The PDK used here is IHP SG13G2 with a modified .lib file: the timing, capacitance and power values were changed, while the .lef, .gds and wire RC files are unchanged. All results below are for the modified .lib, and differ from what the original PDK gives.

### src/rtl/fifo_flag_gen.sv
// Flag generator for one side of an asynchronous FIFO: it exports this side's Gray pointer,
// synchronizes the opposite side's Gray pointer and derives the empty/full, almost, level and error outputs.
module fifo_flag_gen #(
  parameter int DEEPWID = 3,
  parameter int MODE    = 0,
  parameter int ALMOST  = 1
) (
  input  logic               clk,
  input  logic               rst_n,
  input  logic [DEEPWID:0]   local_addr,
  input  logic [DEEPWID:0]   remote_gray,
  output logic [DEEPWID:0]   local_gray,
  output logic               fe_flag,
  output logic               almost,
  output logic [DEEPWID:0]   level,
  output logic               err
);

  localparam int AW = DEEPWID + 1;
  localparam bit WRITE_SIDE = (MODE == 1);

  localparam logic [AW-1:0] DEPTH     = AW'(1) << DEEPWID;
  localparam logic [AW-1:0] FULL_THR  = AW'((2 ** DEEPWID) - ALMOST);
  localparam logic [AW-1:0] EMPTY_THR = AW'(ALMOST);
  // A full FIFO's pointers differ only in the top two Gray bits.
  localparam logic [AW-1:0] CMP_MASK  = WRITE_SIDE ? (AW'(3) << (DEEPWID - 1)) : '0;

  logic [AW-1:0] sync1;
  logic [AW-1:0] sync2;
  logic [AW-1:0] remote_bin;
  logic [AW-1:0] local_gray_now;
  logic [AW-1:0] level_ahead;

  function automatic logic [AW-1:0] bin2gray(input logic [AW-1:0] b);
    return b ^ (b >> 1);
  endfunction

  function automatic logic [AW-1:0] gray2bin(input logic [AW-1:0] g);
    logic [AW-1:0] b;
    for (int i = 0; i < AW; i++) begin
      b[i] = ^(g >> i);
    end
    return b;
  endfunction

  // Occupancy is always "write pointer minus read pointer", modulo 2^AW.
  function automatic logic [AW-1:0] occupancy(input logic [AW-1:0] loc,
                                              input logic [AW-1:0] rem);
    return WRITE_SIDE ? (loc - rem) : (rem - loc);
  endfunction

  always_ff @(posedge clk or negedge rst_n) begin
    if (!rst_n) begin
      local_gray <= '0;
    end else begin
      local_gray <= bin2gray(local_addr);
    end
  end

  always_ff @(posedge clk or negedge rst_n) begin
    if (!rst_n) begin
      sync1 <= '0;
      sync2 <= '0;
    end else begin
      sync1 <= remote_gray;
      sync2 <= sync1;
    end
  end

  assign remote_bin     = gray2bin(sync2);
  assign local_gray_now = bin2gray(local_addr);
  assign level          = occupancy(local_addr, remote_bin);

  assign fe_flag = (local_gray_now == (sync2 ^ CMP_MASK));
  assign almost  = WRITE_SIDE ? (level >= FULL_THR) : (level <= EMPTY_THR);

  // sync1 carries a single-bit Gray step, so it resolves to either the old or the new
  // pointer; looking at it lets err rise on the same edge an impossible level appears.
  assign level_ahead = occupancy(local_addr, gray2bin(sync1));

  always_ff @(posedge clk or negedge rst_n) begin
    if (!rst_n) begin
      err <= 1'b0;
    end else begin
      err <= err | (level > DEPTH) | (level_ahead > DEPTH);
    end
  end

endmodule

### config.mk
export PLATFORM = ihp-sg13g2
export DESIGN_NAME = fifo_flag_gen
export DESIGN_NICKNAME = d
export VERILOG_FILES = /design/src/rtl/fifo_flag_gen.sv
export SDC_FILE = /design/constraint.sdc
export NUM_CORES = 1
export LEC_CHECK = 0
export ABC_AREA = 1
export ABC_CLOCK_PERIOD_IN_PS = 800
export BUFFER_PORTS_ARGS = -buffer_cell sg13g2_buf_2
export CAP_MARGIN = 20
export CELL_PAD_IN_SITES_DETAIL_PLACEMENT = 0
export CELL_PAD_IN_SITES_GLOBAL_PLACEMENT = 2
export CORE_MARGIN = 17
export CORE_UTILIZATION = 29
export CTS_CLUSTER_SIZE = 4
export DETAILED_ROUTE_END_ITERATION = 6
export LIB_FILES = /design/modified/sg13g2_stdcell_typ_1p20V_25C.lib
export PLACE_DENSITY = 0.84
export SYNTH_ARGS = -nofsm -noshare
export SYNTH_HDL_FRONTEND = slang
export SYNTH_SLANG_ARGS = --single-unit
### constraint.sdc
create_clock -name clk -period 0.8 [get_ports clk]
set_input_delay 0.04 -clock clk [delete_from_list [all_inputs] [get_ports clk]]
set_output_delay 0.04 -clock clk [all_outputs]
set_load 0.005 [all_outputs]
### ihp-sg13g2_excerpts/config.mk
# Excerpt of ihp-sg13g2/config.mk
# The design's config.mk overrides what is set with ?=.
export DONT_USE_CELLS += \
sg13g2_lgcp_1 \
sg13g2_sighold \
sg13g2_slgcp_1 \
sg13g2_dfrbp_2
export MIN_ROUTING_LAYER    ?= Metal2
export MAX_ROUTING_LAYER    ?= Metal5
### ihp-sg13g2_excerpts/tech.lef
# Excerpt of ihp-sg13g2/lef/sg13g2_tech.lef
LAYER Metal1
  TYPE ROUTING ;
  DIRECTION HORIZONTAL ;
  PITCH 0.42 ;
  WIDTH 0.16 ;
END Metal1
LAYER Metal2
  TYPE ROUTING ;
  DIRECTION VERTICAL ;
  PITCH 0.48 ;
  WIDTH 0.20 ;
END Metal2
LAYER Metal3
  TYPE ROUTING ;
  DIRECTION HORIZONTAL ;
  PITCH 0.42 ;
  WIDTH 0.20 ;
END Metal3
LAYER Metal4
  TYPE ROUTING ;
  DIRECTION VERTICAL ;
  PITCH 0.48 ;
  WIDTH 0.20 ;
END Metal4
LAYER Metal5
  TYPE ROUTING ;
  DIRECTION HORIZONTAL ;
  PITCH 0.42 ;
  WIDTH 0.20 ;
END Metal5
# Excerpt of ihp-sg13g2/lef/sg13g2_stdcell.lef
SITE CoreSite
  CLASS CORE ;
  SIZE 0.48 BY 3.78 ;
END CoreSite
### ihp-sg13g2_excerpts/setRC.tcl
# Excerpt of ihp-sg13g2/setRC.tcl
# kohm/um and pF/um, for estimates until the routed wires are extracted.
set_layer_rc -layer Metal2 -resistance 2.53519E-03 -capacitance 1.69121E-04
set_layer_rc -layer Metal3 -resistance 1.54329E-03 -capacitance 1.82832E-04
set_layer_rc -layer Metal4 -resistance 6.31424E-04 -capacitance 1.66454E-04
set_layer_rc -layer Metal5 -resistance 6.84051E-04 -capacitance 8.57431E-05
set_wire_rc -signal -resistance 2.07259E-03 -capacitance 1.73072E-04
set_wire_rc -clock -resistance 2.48603E-03 -capacitance 1.44812E-04
### ihp-sg13g2_excerpts/modified/cells.lib
/* modified .lib: these are not the original PDK's values */
/* An excerpt, not the whole library; the values are the modified ones that the flow read. It holds,
   for a selection of cell families, the type with the most instances after synthesis of the first
   run. Some cells of the worst setup path after layout of the first run are included. Some of that
   path's arcs have their delay table, with only the index points near the path's slews and loads.
   Further tables are examples, with their first few index points only. Other cells, attributes and
   tables are omitted. */
/* /design/modified/sg13g2_stdcell_typ_1p20V_25C.lib (modified) */
library (sg13g2_stdcell_typ_1p20V_25C) {
  delay_model : table_lookup;
  capacitive_load_unit (1,pf);
  leakage_power_unit : "1pW";
  time_unit : "1ns";
  voltage_unit : "1V";
  input_threshold_pct_fall : 50;
  input_threshold_pct_rise : 50;
  nom_voltage : 1.2;
  output_threshold_pct_fall : 50;
  output_threshold_pct_rise : 50;
  slew_lower_threshold_pct_fall : 20;
  slew_lower_threshold_pct_rise : 20;
  slew_upper_threshold_pct_fall : 80;
  slew_upper_threshold_pct_rise : 80;
  power_lut_template (POWER_7x7ds1) {
    variable_1 : input_transition_time;
    variable_2 : total_output_net_capacitance;
  }
  lu_table_template (TIMING_DELAY_7x7ds1) {
    variable_1 : input_net_transition;
    variable_2 : total_output_net_capacitance;
  }
  power_lut_template (passive_POWER_7x1ds1) {
    variable_1 : input_transition_time;
  }
  cell (sg13g2_a21oi_1) {
    area : 9.072;
    cell_leakage_power : 202.624;
    pin (Y) {
      direction : "output";
      function : "!((A1*A2)+B1)";
      max_capacitance : 0.3;
      timing () {
        related_pin : "A2";
        timing_sense : negative_unate;
        timing_type : combinational;
        cell_fall (TIMING_DELAY_7x7ds1) {
          index_1 ("0.0186, 0.0966, 0.174");
          index_2 ("0.001, 0.0234");
          values ( \
            "0.0336693, 0.106447", \
            "0.0558444, 0.135199", \
            "0.070421, 0.160101" \
          );
        }
      }
    }
    pin (A1) {
      direction : "input";
      capacitance : 0.00232072;
    }
    pin (A2) {
      direction : "input";
      capacitance : 0.00234811;
    }
    pin (B1) {
      direction : "input";
      capacitance : 0.00221628;
    }
  }
  cell (sg13g2_and3_1) {
    area : 12.7008;
    cell_leakage_power : 184.794;
    pin (X) {
      direction : "output";
      function : "(A*B*C)";
      max_capacitance : 0.3;
      timing () {
        related_pin : "A";
        timing_sense : positive_unate;
        timing_type : combinational;
        cell_fall (TIMING_DELAY_7x7ds1) {
          index_1 ("0.0186, 0.0966, 0.174");
          index_2 ("0.001, 0.0234");
          values ( \
            "0.0331821, 0.064548", \
            "0.0522755, 0.0844508", \
            "0.0645161, 0.0976069" \
          );
        }
      }
      internal_power () {
        related_pin : "C";
        rise_power (POWER_7x7ds1) {
          index_1 ("0.0186, 0.0966");
          index_2 ("0.001, 0.0234");
          values ( \
            "0.00808104, 0.00837008", \
            "0.00790618, 0.0081968" \
          );
        }
      }
    }
    pin (A) {
      direction : "input";
      capacitance : 0.00174965;
    }
    pin (B) {
      direction : "input";
      capacitance : 0.00173494;
    }
    pin (C) {
      direction : "input";
      capacitance : 0.00174051;
    }
  }
  cell (sg13g2_buf_2) {
    area : 9.072;
    pin (X) {
      direction : "output";
      function : "A";
      max_capacitance : 0.6;
      timing () {
        related_pin : "A";
        timing_sense : positive_unate;
        timing_type : combinational;
        cell_rise (TIMING_DELAY_7x7ds1) {
          index_1 ("0.0186, 0.0966, 0.174");
          index_2 ("0.001, 0.0468");
          values ( \
            "0.0454153, 0.102224", \
            "0.0757418, 0.133426", \
            "0.0953637, 0.154247" \
          );
        }
      }
    }
    pin (A) {
      direction : "input";
      capacitance : 0.00220018;
    }
  }
  cell (sg13g2_buf_8) {
    area : 23.5872;
    cell_leakage_power : 1059.82;
    pin (X) {
      direction : "output";
      function : "A";
      max_capacitance : 2.4;
    }
    pin (A) {
      direction : "input";
      capacitance : 0.00719526;
    }
  }
  cell (sg13g2_dfrbpq_1) {
    area : 48.9888;
    cell_leakage_power : 581.988;
    pin (Q) {
      direction : "output";
      function : "IQ";
      max_capacitance : 0.3;
    }
    pin (CLK) {
      direction : "input";
      capacitance : 0.00216035;
      internal_power () {
        rise_power (passive_POWER_7x1ds1) {
          index_1 ("0.0186, 0.0966");
          values ( \
            "0.00972118, 0.00938124" \
          );
        }
      }
    }
    pin (D) {
      direction : "input";
      capacitance : 0.0011073;
    }
    pin (RESET_B) {
      direction : "input";
      capacitance : 0.00396759;
    }
    ff (IQ,IQN) {
      clear : "RESET_B'";
      clocked_on : "CLK";
      next_state : "D";
    }
  }
  cell (sg13g2_dfrbpq_2) {
    area : 50.8032;
    pin (Q) {
      direction : "output";
      function : "IQ";
      max_capacitance : 0.6;
      timing () {
        related_pin : "CLK";
        timing_sense : non_unate;
        timing_type : rising_edge;
        cell_rise (TIMING_DELAY_7x7ds1) {
          index_1 ("0.0186, 0.0966, 0.174");
          index_2 ("0.001, 0.0468, 0.078");
          values ( \
            "0.102162, 0.145939, 0.17251", \
            "0.125067, 0.168839, 0.19539", \
            "0.140736, 0.184498, 0.211024" \
          );
        }
      }
    }
    pin (CLK) {
      direction : "input";
      capacitance : 0.00216767;
    }
    pin (D) {
      direction : "input";
      capacitance : 0.00111016;
    }
    pin (RESET_B) {
      direction : "input";
      capacitance : 0.00400196;
    }
    ff (IQ,IQN) {
      clear : "RESET_B'";
      clocked_on : "CLK";
      next_state : "D";
    }
  }
  cell (sg13g2_inv_1) {
    area : 5.4432;
    cell_leakage_power : 117.816;
    pin (Y) {
      direction : "output";
      function : "!(A)";
      max_capacitance : 0.3;
      timing () {
        related_pin : "A";
        timing_sense : negative_unate;
        timing_type : combinational;
        cell_rise (TIMING_DELAY_7x7ds1) {
          index_1 ("0.0186, 0.0966");
          index_2 ("0.001, 0.0234");
          values ( \
            "0.0123388, 0.0509381", \
            "0.0239, 0.0764274" \
          );
        }
      }
      internal_power () {
        related_pin : "A";
        rise_power (POWER_7x7ds1) {
          index_1 ("0.0186, 0.0966");
          index_2 ("0.001, 0.0234");
          values ( \
            "0.00151837, 0.00195253", \
            "0.00151792, 0.00171085" \
          );
        }
      }
    }
    pin (A) {
      direction : "input";
      capacitance : 0.00235131;
    }
  }
  cell (sg13g2_nand2_1) {
    area : 7.2576;
    cell_leakage_power : 144.617;
    pin (Y) {
      direction : "output";
      function : "!(A*B)";
      max_capacitance : 0.3;
      timing () {
        related_pin : "B";
        timing_sense : negative_unate;
        timing_type : combinational;
        cell_fall (TIMING_DELAY_7x7ds1) {
          index_1 ("0.0186, 0.0966, 0.174");
          index_2 ("0.001, 0.0234");
          values ( \
            "0.0336585, 0.123048", \
            "0.0573066, 0.158458", \
            "0.0710124, 0.188505" \
          );
        }
      }
    }
    pin (A) {
      direction : "input";
      capacitance : 0.0026262;
    }
    pin (B) {
      direction : "input";
      capacitance : 0.00271009;
    }
  }
  cell (sg13g2_nor2_1) {
    area : 7.2576;
    cell_leakage_power : 150.921;
    pin (Y) {
      direction : "output";
      function : "!(A+B)";
      max_capacitance : 0.3;
      timing () {
        related_pin : "A";
        timing_sense : negative_unate;
        timing_type : combinational;
        cell_rise (TIMING_DELAY_7x7ds1) {
          index_1 ("0.0186, 0.0966, 0.174");
          index_2 ("0.001, 0.0234");
          values ( \
            "0.0448843, 0.185021", \
            "0.0702033, 0.218323", \
            "0.0839608, 0.24738" \
          );
        }
      }
    }
    pin (A) {
      direction : "input";
      capacitance : 0.00255417;
    }
    pin (B) {
      direction : "input";
      capacitance : 0.00245201;
    }
  }
  cell (sg13g2_o21ai_1) {
    area : 9.072;
    cell_leakage_power : 127.906;
    pin (Y) {
      direction : "output";
      function : "!((A1+A2)*B1)";
      max_capacitance : 0.3;
      timing () {
        related_pin : "A1";
        timing_sense : negative_unate;
        timing_type : combinational;
        cell_rise (TIMING_DELAY_7x7ds1) {
          index_1 ("0.0186, 0.0966, 0.174");
          index_2 ("0.001, 0.0234, 0.039");
          values ( \
            "0.0574837, 0.192319, 0.284646", \
            "0.0819995, 0.220188, 0.312758", \
            "0.0979402, 0.244038, 0.336947" \
          );
        }
      }
    }
    pin (A1) {
      direction : "input";
      capacitance : 0.00357384;
    }
    pin (A2) {
      direction : "input";
      capacitance : 0.00354104;
    }
    pin (B1) {
      direction : "input";
      capacitance : 0.00340221;
    }
  }
  cell (sg13g2_xnor2_1) {
    area : 14.5152;
    cell_leakage_power : 204.505;
    pin (Y) {
      direction : "output";
      function : "!(A^B)";
      max_capacitance : 0.3;
      timing () {
        related_pin : "A";
        timing_sense : non_unate;
        timing_type : combinational;
        cell_rise (TIMING_DELAY_7x7ds1) {
          index_1 ("0.0186, 0.0966, 0.174");
          index_2 ("0.001, 0.0234");
          values ( \
            "0.055484, 0.190143", \
            "0.0835766, 0.222955", \
            "0.101028, 0.251294" \
          );
        }
      }
    }
    pin (A) {
      direction : "input";
      capacitance : 0.00460987;
    }
    pin (B) {
      direction : "input";
      capacitance : 0.00417241;
    }
  }
}
The following results are with the modified .lib, not the original.
### Cells and area after synthesis of the first run, for the excerpt's cell types

Instances and area
* inv_1: count 32, area of all instances 174.2 sq um
* nand2_1: count 16, area of all instances 116.1 sq um
* dfrbpq_1: count 13, area of all instances 636.9 sq um
* and3_1: count 11, area of all instances 139.7 sq um
* nor2_1: count 10, area of all instances 72.6 sq um
* xnor2_1: count 9, area of all instances 130.6 sq um
* a21oi_1: count 8, area of all instances 72.6 sq um
* buf_8: count 1, area of all instances 23.6 sq um
* o21ai_1: count 1, area of all instances 9.1 sq um
* types not in the excerpt (10): count 22, area of all instances 212.2 sq um
* total: count 123, area of all instances 1587.6 sq um

### Cell delays on the worst setup path of the routed design of the first run

Loads are pin plus wire capacitance. Wire resistance can move a delay away from a plain table lookup.

* path kind: register to output
* launch clock arrival: 0.1335 ns

Arc by arc
* dfrbpq_2: timing arc CLK -> Q, transitions rise -> rise, wire delay to the input 0.0000 ns, input slew 0.0336 ns, fanout 4, load capacitance 0.0248 pF, arc delay 0.1292 ns, output arrival 0.2627 ns
* nand2_1: timing arc B -> Y, transitions rise -> fall, wire delay to the input 0.0002 ns, input slew 0.0378 ns, fanout 2, load capacitance 0.0090 pF, arc delay 0.0725 ns, output arrival 0.3354 ns
* and3_1: timing arc A -> X, transitions fall -> fall, wire delay to the input 0.0001 ns, input slew 0.0597 ns, fanout 1, load capacitance 0.0060 pF, arc delay 0.0502 ns, output arrival 0.3858 ns
* inv_1: timing arc A -> Y, transitions fall -> rise, wire delay to the input 0.0001 ns, input slew 0.0166 ns, fanout 2, load capacitance 0.0088 pF, arc delay 0.0253 ns, output arrival 0.4112 ns
* a21oi_2: timing arc A2 -> Y, transitions rise -> fall, wire delay to the input 0.0001 ns, input slew 0.0251 ns, fanout 2, load capacitance 0.0085 pF, arc delay 0.0455 ns, output arrival 0.4568 ns
* nor2_2: timing arc A -> Y, transitions fall -> rise, wire delay to the input 0.0000 ns, input slew 0.0374 ns, fanout 2, load capacitance 0.0088 pF, arc delay 0.0736 ns, output arrival 0.5304 ns
* inv_1: timing arc A -> Y, transitions rise -> fall, wire delay to the input 0.0000 ns, input slew 0.0590 ns, fanout 2, load capacitance 0.0071 pF, arc delay 0.0288 ns, output arrival 0.5592 ns
* nor2_1: timing arc A -> Y, transitions fall -> rise, wire delay to the input 0.0001 ns, input slew 0.0207 ns, fanout 1, load capacitance 0.0032 pF, arc delay 0.0594 ns, output arrival 0.6187 ns
* inv_1: timing arc A -> Y, transitions rise -> fall, wire delay to the input 0.0000 ns, input slew 0.0481 ns, fanout 1, load capacitance 0.0021 pF, arc delay 0.0182 ns, output arrival 0.6370 ns
* and2_1: timing arc A -> X, transitions fall -> fall, wire delay to the input 0.0000 ns, input slew 0.0113 ns, fanout 2, load capacitance 0.0054 pF, arc delay 0.0353 ns, output arrival 0.6723 ns
* nor2_1: timing arc B -> Y, transitions fall -> rise, wire delay to the input 0.0000 ns, input slew 0.0152 ns, fanout 1, load capacitance 0.0040 pF, arc delay 0.0555 ns, output arrival 0.7279 ns
* inv_1: timing arc A -> Y, transitions rise -> fall, wire delay to the input 0.0000 ns, input slew 0.0548 ns, fanout 1, load capacitance 0.0058 pF, arc delay 0.0258 ns, output arrival 0.7537 ns
* nor2_2: timing arc A -> Y, transitions fall -> rise, wire delay to the input 0.0000 ns, input slew 0.0180 ns, fanout 1, load capacitance 0.0039 pF, arc delay 0.0511 ns, output arrival 0.8048 ns
* a21oi_1: timing arc A2 -> Y, transitions rise -> fall, wire delay to the input 0.0000 ns, input slew 0.0451 ns, fanout 1, load capacitance 0.0028 pF, arc delay 0.0474 ns, output arrival 0.8522 ns
* inv_1: timing arc A -> Y, transitions fall -> rise, wire delay to the input 0.0000 ns, input slew 0.0305 ns, fanout 1, load capacitance 0.0028 pF, arc delay 0.0174 ns, output arrival 0.8697 ns
* buf_2: timing arc A -> X, transitions rise -> rise, wire delay to the input 0.0000 ns, input slew 0.0131 ns, fanout 1, load capacitance 0.0075 pF, arc delay 0.0513 ns, output arrival 0.9210 ns

* arrival time: 0.9211 ns
* required time: 0.7600 ns
* slack: -0.1611 ns

The following results are with the modified .lib, not the original.
==> qor.yml, run 1 <==
status: "finished with violations"
violations: "negative setup slack"
syn-num-nets: 133
initial_utilization_pct: 30.1
max-slew-margin-rel_pct: 94.6
tritoncts: "done"
netlist_instances: 123
place_inst: 154
grt_max_degree: 9
clock_path_buffers: 2
io_pins: 21
syn_avg_cell_area_um2: 12.9
setup.worst_path.end_class: "output port"
ys_seq_area_share_pct: 40.1
grt_pass1_vias: 849
core_area_mm2: 0.00527
num_tap_cells: 0
crit_family: "simple AND/OR/NAND/NOR gates"
combPwrFrac_pct: 21.4
min_path_type: "input pin to asynchronous set/reset pin"
final_antenna_net_count: 0
drive_above_1_share_pct: 26.7
setup_viol: 5
htree_num_levels: 1
drtPass1Iterations: 4
drt_iter0_markers: 46
die_w_um: 108
critPathSlowestCell: "dfrbpq_2"
hpwl_um: 2330
drv_fanout: 0
drc: 0
final_cell_mix: "inv_1 (32), buf_2 (20), nand2_1 (14), buf_1 (14), dfrbpq_1 (11)"
yosys_warnings: 1
yosysUniqueCellTypes: 19
layout.cells.non_filler: 165
switchingPower_mw: 0.285
ys_ff_latch: 13
crit_buf_inv: 6
grt_pass1_wl_um: 4820
die-area_mm2: 0.0117
grt_usage_pct: 3.76
seq_power_share_pct: 61.1
cp_slowest_stage_delay_ns: 0.13
hold_viol: 0
tns_ns: -0.414
power_density_mw_per_mm2: 643
place_area_mm2: 0.00183
post_drt_wl_per_cell_um: 16.9
portBuffers: 20
p_clk_share_pct: 17.5
synth_flop_cell: "dfrbpq_1"
viasPerCell: 4.76
cp-start-kind: "register"
max_freq_ghz: 1.04
syn_area_mm2: 0.00159
power_switching_share_pct: 21.8
rows: 19
leakage_nw: 219
clock_skew_ns: 0.000900
clk_latency_ns: 0.13
post-route-period-util_pct: 120
via_count: 786
syn_to_final_growth_pct: 28.0
wirelength_um: 2790
multi_input_area_um2: 766
gp_congestion: 0.475
nets: 176
die_h_um: 108
clock-sinks: 13
grt_overflow: 0
diodes: 0
critical_path_class: "register to output port"
final_area_mm2: 0.00203
maxSlewViolCount: 0
intPower_mw: 1.02
fin_ws_ns: -0.161
cts_buffers: 3
final_core_util_pct: 38.5
path_max_fanout: 4
required_ns: 0.76
seq_area_um2: 640
antenna_found_initial: 0
n_fill_cell: 369
cts_root_buffer: "buf_4"
critPathMostFrequentCell: "inv_1"
rsz0062_at_grt: "yes"
worstPathCellList: "nand2_1 -> and3_1 -> inv_1 -> a21oi_2 -> nor2_2 -> inv_1 -> nor2_1 -> inv_1 -> and2_1 -> nor2_1 -> inv_1 -> nor2_2 -> a21oi_1 -> inv_1 -> buf_2"
final_common_cell: "inv_1"
arrival_ns: 0.92
min_period_ns: 0.961
maxCapViolCount: 0
path_clk_slew_ns: 0.03
worstMarginPinSlew_ns: 0.135
ir_worst_vdd_uv: 11900
==> per-layer routing <==
metal | wire, um | vias to the layer above | global-route usage (%)
Metal5 | 0 | - | 0
Metal4 | 12 | 0 | 0
Metal3 | 1080 | 4 | 5.63
Metal2 | 1700 | 313 | 9.97
Metal1 | - | 469 | -
==> cell usage after synthesis, types with 2 or more instances <==
master,count,area [um2]
nor4_1,2,21.8
nand2_1,16,116
nand2b_1,2,18.1
inv_2,3,21.8
and3_1,11,140
xnor2_1,9,131
a21oi_1,8,72.6
nor2_1,10,72.6
and2_1,3,27.2
nand3_1,6,54.4
inv_1,32,174
nand2_2,2,21.8
dfrbpq_1,13,637
==> sequential cells by signal, summed over array words and instances (netlist names) <==
| register | cells |
|---|---|
| local_gray | 4 |
| sync1 | 4 |
| sync2 | 4 |
| err | 1 |
==> power groups by stage <==
| stage | clock (mW) | sequential (mW) | combinational, mW |
|---|---|---|---|
| after floorplan | 0 | 0.801 | 0.152 |
| after global placement | 0 | 0.802 | 0.251 |
| after detailed placement | 0 | 0.803 | 0.257 |
| after global routing | 0.272 | 0.801 | 0.328 |
| after CTS | 0.244 | 0.798 | 0.280 |
| final | 0.229 | 0.799 | 0.280 |
==> cell type report <==
class	instances	area share [%]
Clock inverter	1	0.268
Inverter	36	10.4
Sequential cell	13	31.5
Clock buffer	3	2.14
Multi-Input combinational cell	73	37.7
Timing Repair Buffer	39	17.9
==> worst paths after layout <==
path                          startpoint       endpoint  slack [ns]  cells past startpoint
max                             sync2[3]         almost       -0.16                     15
min                                rst_n            err        0.06                      1
max reg2reg                     sync2[2]            err       -0.03                     13
min reg2reg                     sync1[0]       sync2[0]        0.13                      0
max in group asynchronous          rst_n  local_gray[0]        0.58                      2
min in group clk           local_addr[0]  local_gray[0]        0.08                      2
==> worst register-to-register path: stages (launching register included) <==
cell      delay (ns)
dfrbpq_2        0.13
inv_4           0.02
nand2_2         0.03
buf_1           0.05
nand2_1         0.06
inv_1           0.03
nor2_2          0.03
nor2_1          0.07
inv_1           0.02
nor4_1          0.13
nand2b_1        0.08
and3_1          0.05
inv_1           0.02
nand2_1         0.03
==> stage by stage <==
stage | power [mW] | hold slack [ns] | setup WS (ns)
5_1_grt | 1.40 | 0.0689 | -0.268
3_3_place_gp | 1.05 | 0.105 | -0.0195
6_report | 1.31 | 0.0636 | -0.161
4_1_cts | 1.32 | 0.0641 | -0.163
2_1_floorplan | 0.953 | 0.0597 | 0.0570
3_5_place_dp | 1.06 | 0.105 | -0.0360
==> cell families (layout without fill, tap and decap cells) <==
group / count (synthesis) / after routing / synth area share [%]
buf+inv: 37 / 79 / 14.5
flops: 13 / 13 / 40.1
compound gates: 11 / 11 / 6.74
simple gates: 53 / 53 / 30.4
xor+xnor: 9 / 9 / 8.23
==> what timing repair did <==
item / CTS / global route
pin swaps: 3 / 4
setup buffers: 3 / 1
resized for setup: 9 / 5
endpoints found under the setup margin: 6 / 7
endpoints found under the hold margin: 5 / 0
hold buffers: 5 / 0
No activity file was read; power rests on OpenSTA's default activity.
==> run 2: changes to the inputs <==
BUFFER_PORTS_ARGS = -buffer_cell sg13g2_buf_1   (was -buffer_cell sg13g2_buf_2)
CELL_PAD_IN_SITES_DETAIL_PLACEMENT = 1   (was 0)
CELL_PAD_IN_SITES_GLOBAL_PLACEMENT = 1   (was 2)
CORE_UTILIZATION = 37   (was 29)
PLACE_DENSITY = 0.85   (was 0.84)
The following results are with the modified .lib, not the original.
==> qor.yml, run 2 (synthesis results as in run 1) <==
status: "finished with violations"
violations: "negative setup slack"
ff2ff_path_depth: 14  # +1
clk_latency_ns: 0.13  # about the same
multi_input_area_um2: 804  # +5.0%
cp-start-kind: "register"
final_common_cell: "buf_1"
final_core_util_pct: 52.5  # +14 points
r2r_end: "err"
io_pins: 21  # unchanged
path_max_fanout: 5  # +1
metal3_length_um: 1040  # -3.4%
rows: 16  # -3
hold_viol: 0  # unchanged
drive_above_1_share_pct: 24.4  # -2.3 points
grt_pass1_wl_um: 5080  # +5.4%
maxSlewViolCount: 0  # unchanged
p_clk_share_pct: 14.0  # -3.5 points
combPwrFrac_pct: 22.8  # +1.4 points
syn_to_final_growth_pct: 29.6
viasPerCell: 4.93  # +3.6%
power_density_mw_per_mm2: 614  # -4.5%
htree_num_levels: 1  # unchanged
n_fill_cell: 308  # -17%
cts_buffers: 3  # unchanged
reg2reg_slack_ns: -0.07  # -0.04 ns
dr_wl_metal4_um: 74  # +520%
wl_metal2_um: 2130  # +26%
cp-startpoint: "sync2[2]"
min_period_ns: 0.987  # +0.0264 ns
seq_power_share_pct: 63.2  # +2.1 points
cts_root_buffer: "buf_2"
grt_usage_pct: 4.74  # +0.98 points
clock_skew_ns: 0.00621  # +0.00531 ns
via_count: 829  # +5.5%
tritoncts: "done"
hpwl_um: 2650  # +14%
drtPass1Iterations: 4  # unchanged
drv_fanout: 0  # unchanged
num_tap_cells: 0  # unchanged
drc: 0  # unchanged
grt_max_degree: 9  # unchanged
setup.worst_path.end_class: "output port"
core_area_mm2: 0.00392  # -26%
worstPathCellList: "inv_4 -> nand2_2 -> nand3_1 -> and3_1 -> inv_2 -> and3_2 -> inv_2 -> a21oi_2 -> nand2_1 -> nand3_1 -> and2_1 -> a21oi_1 -> inv_1 -> buf_1"
critical_path_class: "register to output port"
required_ns: 0.76  # about the same
hold_ws_ns: 0.0656  # +0.00195 ns
min_path_type: "input pin to register"
leakage_nw: 119  # -46%
diodes: 0  # unchanged
pre_cts_slack_ns: -0.0746  # -0.0386 ns
wirelength_um: 3250  # +16%
min-delay-start: "local_addr[0]"
report.power.total_mw: 1.26  # -3.3%
worstMarginPinSlew_ns: 0.153  # +0.0186 ns
intPower_mw: 0.965  # -5.6%
final_antenna_net_count: 0  # unchanged
grt_pass1_vias: 846  # -0.35%
antenna_found_initial: 0  # unchanged
final_cell_mix: "buf_1 (33), inv_1 (28), nand2_1 (11)"
die_h_um: 99.5  # -7.9%
tns_ns: -0.480  # -0.0656 ns
post_drt_wl_per_cell_um: 19.4  # +14%
post-route-period-util_pct: 123  # +3.3 points
max_freq_ghz: 1.01  # -2.7%
clock_path_buffers: 2  # unchanged
ir_worst_vdd_uv: 4210  # -65%
grt_overflow: 0  # unchanged
r2r_start: "sync2[2]"
nets: 179  # +1.7%
path_clk_slew_ns: 0.06  # +0.03 ns
switchingPower_mw: 0.299  # +4.8%
initial_utilization_pct: 40.5  # +10 points
die_w_um: 99.5  # -7.9%
critPathSlowestCell: "dfrbpq_2"
portBuffers: 20  # unchanged
max-slew-margin-rel_pct: 93.9  # -0.74 points
drt_iter0_markers: 43  # -6.5%
setup_viol: 5  # unchanged
endpoint: "almost"
seq_area_um2: 644  # +0.57%
fin_ws_ns: -0.187  # -0.0264 ns
clock-sinks: 13  # unchanged
reg_top3: "local_gray: 4 flops, sync1: 4 flops, sync2: 4 flops"
die-area_mm2: 0.00990  # -15%
rsz0062_at_grt: "yes"
gp_congestion: 0.477  # +0.40%
cp_slowest_stage_delay_ns: 0.14  # about the same
arrival_ns: 0.95  # +0.03 ns
maxCapViolCount: 0  # unchanged
power_switching_share_pct: 23.6  # +1.8 points
==> run 2: cell count changes in the layout (fill, tap and decap cells not counted), sizes merged <==
| cell | previous run | this run |
|---|---|---|
| buf | 37 | 40 |
==> run 2: power by group through the flow <==
stage / combinational, mW / clock (mW) / sequential (mW)
2_1_floorplan: 0.152 / 0 / 0.801
3_3_place_gp: 0.228 / 0 / 0.800
3_5_place_dp: 0.245 / 0 / 0.802
4_1_cts: 0.270 / 0.181 / 0.795
5_1_grt: 0.333 / 0.214 / 0.799
6_report: 0.289 / 0.177 / 0.798
==> run 2: layer usage <==
layer	vias up	GRT usage (%)	part of all wire, %
Metal5	-	0	0
Metal2	346	14.1	66
Metal4	0	0.200	2.3
Metal1	471	-	-
Metal3	12	5.74	32
==> run 2: cell type report <==
cell class,instances,share of cell area (%)
Clock buffer,3,1.32
Clock inverter,1,0.265
Inverter,36,10.7
Multi-Input combinational cell,73,39.1
Sequential cell,13,31.3
Timing Repair Buffer,42,17.4
==> run 2: worst max-delay path: cells and delay by family, from the launching register on <==
kind | cells | cell delay, ns
simple gates | 7 | 0.44
flops | 1 | 0.14
compound gates | 2 | 0.11
buf+inv | 5 | 0.13
==> run 2: what timing repair did <==
item | in CTS | in global routing
endpoints found under the setup margin | 6 | 7
pin swaps | 3 | 10
setup buffers | 0 | 7
gates resized for setup | 12 | 17
hold buffers | 5 | 0
hold endpoints to repair | 5 | 0
==> run 2: worst min-delay path by stage <==
| stage | depth (start not counted) | endpoint | slack, ns |
|---|---|---|---|
| 2_1_floorplan | 0 | local_gray[3] | 0.06 |
| 3_5_place_dp | 1 | sync1[0] | 0.10 |
| 6_report | 2 | local_gray[0] | 0.07 |
| 3_3_place_gp | 1 | sync1[0] | 0.1 |
| 5_1_grt | 2 | local_gray[0] | 0.06 |
| 4_1_cts | 2 | local_gray[0] | 0.07 |
==> run 2: stage by stage <==
step / area [um2] / std cells
after global routing: 2060 / 168
after CTS: 1950 / 161
final: 2060 / 168
after global placement: 1780 / 152
after detailed placement: 1780 / 152
after floorplan: 1590 / 123
==> run 3: changes to the inputs <==
ABC_AREA = unset   (was 1)
CORE_UTILIZATION = 38   (was 37)
The following results are with the modified .lib, not the original.
==> qor.yml, run 3 <==
clock_skew_ns: 0.00430  # -0.00191 ns
drt_iter0_markers: 76  # +77%
power_density_mw_per_mm2: 591  # -3.8%
num_tap_cells: 0  # unchanged
viasPerCell: 5.98  # +21%
die_w_um: 98.5  # -1.1%
final_antenna_net_count: 0  # unchanged
setup_viol: 7  # +2
tritoncts: "done"
cts_root_buffer: "buf_2"
maxSlewViolCount: 0  # unchanged
die-area_mm2: 0.00969  # -2.1%
cp-start-kind: "register"
crit_family: "buffers and inverters"
reg_top3: "local_gray: 4 flops, sync1: 4 flops, sync2: 4 flops"
drive_above_1_share_pct: 19.6  # -4.8 points
yosys_warnings: 1  # unchanged
switchingPower_mw: 0.305  # +2.1%
critical_path_class: "register to output port"
rsz0062_at_grt: "yes"
leakage_nw: 112  # -5.7%
htree_num_levels: 1  # unchanged
synth_area_leaders: "dfrbpq_1 (40%), xnor2_1 (8.3%), xor2_1 (8.3%)"
rows: 16  # unchanged
crit_buf_inv: 2  # -3
worstMarginPinSlew_ns: 0.165  # +0.0121 ns
portBuffers: 20  # unchanged
setup.worst_path.end_class: "output port"
clock_path_buffers: 2  # unchanged
path_max_fanout: 7  # +2
synth_top_area_share_pct: 40.3  # +0.23 points
yosysUniqueCellTypes: 23  # +4
violations: "negative setup slack"
yosysMostFrequentCell: "dfrbpq_1"
grt_overflow: 0  # unchanged
syn_to_final_growth_pct: 36.6
via_count: 945  # +14%
grt_pass1_vias: 943  # +11%
seq_power_share_pct: 62.8  # -0.4 points
core_area_mm2: 0.00386  # -1.5%
arrival_ns: 0.96  # about the same
drv_fanout: 0  # unchanged
die_h_um: 98.5  # -1.1%
cp_slowest_stage_delay_ns: 0.15  # about the same
metal3_length_um: 1330  # +27%
hold_viol: 0  # unchanged
dr_wl_metal4_um: 82  # +11%
syn_area_mm2: 0.00158  # -0.57%
p_clk_share_pct: 14.1  # about the same
wirelength_um: 3980  # +22%
antenna_found_initial: 0  # unchanged
critPathSlowestCell: "nor4_2"
intPower_mw: 0.969  # +0.41%
initial_utilization_pct: 40.9  # +0.37 points
cts_buffers: 3  # unchanged
syn_avg_cell_area_um2: 15.6  # +21%
clk_latency_ns: 0.13  # about the same
post_drt_wl_per_cell_um: 25.2  # +30%
ys_ff_latch: 13  # unchanged
grt_pass1_wl_um: 6260  # +23%
status: "finished with violations"
pre_cts_slack_ns: -0.0402  # +0.0343 ns
maxCapViolCount: 0  # unchanged
fin_ws_ns: -0.195  # -0.00766 ns
final_common_cell: "buf_1"
grt_max_degree: 9  # unchanged
final_cell_mix: "buf_1 (44), buf_2 (11), xnor2_1 (9), xor2_1 (9), dfrbpq_1 (9)"
drtPass1Iterations: 4  # unchanged
yosys-top-cells-count: "dfrbpq_1 (13), xnor2_1 (9), xor2_1 (9), nand2b_1 (8)"
max_freq_ghz: 1.00  # -0.77%
max-slew-margin-rel_pct: 93.4  # -0.48 points
gp_congestion: 0.490  # +2.8%
synth_flop_cell: "dfrbpq_1"
required_ns: 0.76  # about the same
wl_metal2_um: 2570  # +21%
drc: 0  # unchanged
io_pins: 21  # unchanged
synth_area_leader_cell: "dfrbpq_1"
worstPathCellList: "xnor2_1 -> buf_4 -> nor3_2 -> nor4_2 -> a22oi_1 -> a21o_1 -> buf_2"
clock-sinks: 13  # unchanged
hpwl_um: 2850  # +7.9%
post-route-period-util_pct: 124  # +0.96 points
ir_worst_vdd_uv: 6870  # +63%
path_clk_slew_ns: 0.06  # about the same
diodes: 0  # unchanged
min_path_type: "input pin to register"
syn-num-nets: 111  # -17%
netlist_instances: 101  # -18%
grt_usage_pct: 5.99  # +1.2 points
power_switching_share_pct: 23.9  # +0.30 points
ys_seq_area_share_pct: 40.3  # +0.23 points
combPwrFrac_pct: 23.1  # +0.3 points
nets: 169  # -5.6%
min_period_ns: 0.995  # +0.00766 ns
hold_ws_ns: 0.0406  # -0.0249 ns
## run 3: cell count changes after synthesis, sizes merged, moves of 5 or more
cell    delta
and3      -11
nor3       +5
inv       -31
nand2b     +6
nor2       -6
nand2     -14
xor2       +9
## run 3: cells by family (layout without fill, tap and decap cells)
group	count (synthesis)	count (layout)	share of synthesized area, %
muxes	1	1	1.26
DFF	13	13	40.3
xor gates and xnor gates	18	18	16.6
and+or+nand+nor	38	38	23.0
AOI/OAI and AO/OA	21	21	14.7
buffers and inverters	10	67	4.14
## run 3: power groups by stage
stage / logic (mW) / clock network, mW / registers, mW
global route: 0.333 / 0.207 / 0.802
floorplan: 0.128 / 0 / 0.803
finish: 0.294 / 0.179 / 0.801
CTS: 0.271 / 0.182 / 0.800
global placement: 0.216 / 0 / 0.804
detailed placement: 0.233 / 0 / 0.806
## run 3: what timing repair did
item / 4_1_cts / 5_1_grt
endpoints found under the setup margin: 7 / 7
hold buffers: 4 / 0
setup buffers: 9 / 7
resized for setup: 14 / 5
hold endpoints to repair: 4 / 0
pin swaps: 12 / 13
## run 3: worst register-to-register path, stage delays in order (launching register included)
cell and delay (ns):
dfrbpq_2 0.13, xnor2_1 0.14, buf_4 0.14, buf_1 0.06, a21oi_2 0.05, a221oi_1 0.13
a22oi_1 0.08, a21o_1 0.08
## run 3: cell type report
| class | instances | area [um2] |
|---|---|---|
| Timing Repair Buffer | 58 | 486 |
| Sequential cell | 13 | 644 |
| Inverter | 5 | 27.2 |
| Clock inverter | 1 | 5.44 |
| Clock buffer | 3 | 27.2 |
| Fill cell | 279 | 1710 |
| Multi-Input combinational cell | 78 | 965 |
## run 3: final timing paths
kind,start,cells past startpoint,slack [ns],to
setup / recovery,sync2[3],7,-0.20,almost
hold / removal,local_addr[3],1,0.04,local_gray[3]
setup reg to reg,sync2[3],7,-0.07,err
min in group asynchronous,rst_n,1,0.08,local_gray[1]
hold reg to reg,sync1[2],0,0.13,sync2[2]
max in group asynchronous,rst_n,2,0.52,local_gray[2]
## run 3: per-layer routing
layer / part of all wire (%) / up-vias / GRT usage [%]
Metal1: - / 485 / -
Metal2: 65 / 444 / 18.9
Metal4: 2.1 / 0 / 0
Metal3: 33 / 16 / 6.70
Metal5: 0 / - / 0
## run 3: stage by stage
step / area, um2 / TNS [ns] / total power, mW / std cells / utilization (%)
final: 2160 / -0.764 / 1.27 / 158 / 55.8
after global routing: 2160 / -1.24 / 1.34 / 158 / 55.8
after CTS: 2090 / -0.644 / 1.25 / 151 / 54.0
after detailed placement: 1820 / -0.0700 / 1.04 / 134 / 47.2
after global placement: 1820 / 0 / 1.02 / 134 / 47.2
after floorplan: 1580 / 0 / 0.931 / 101 / -
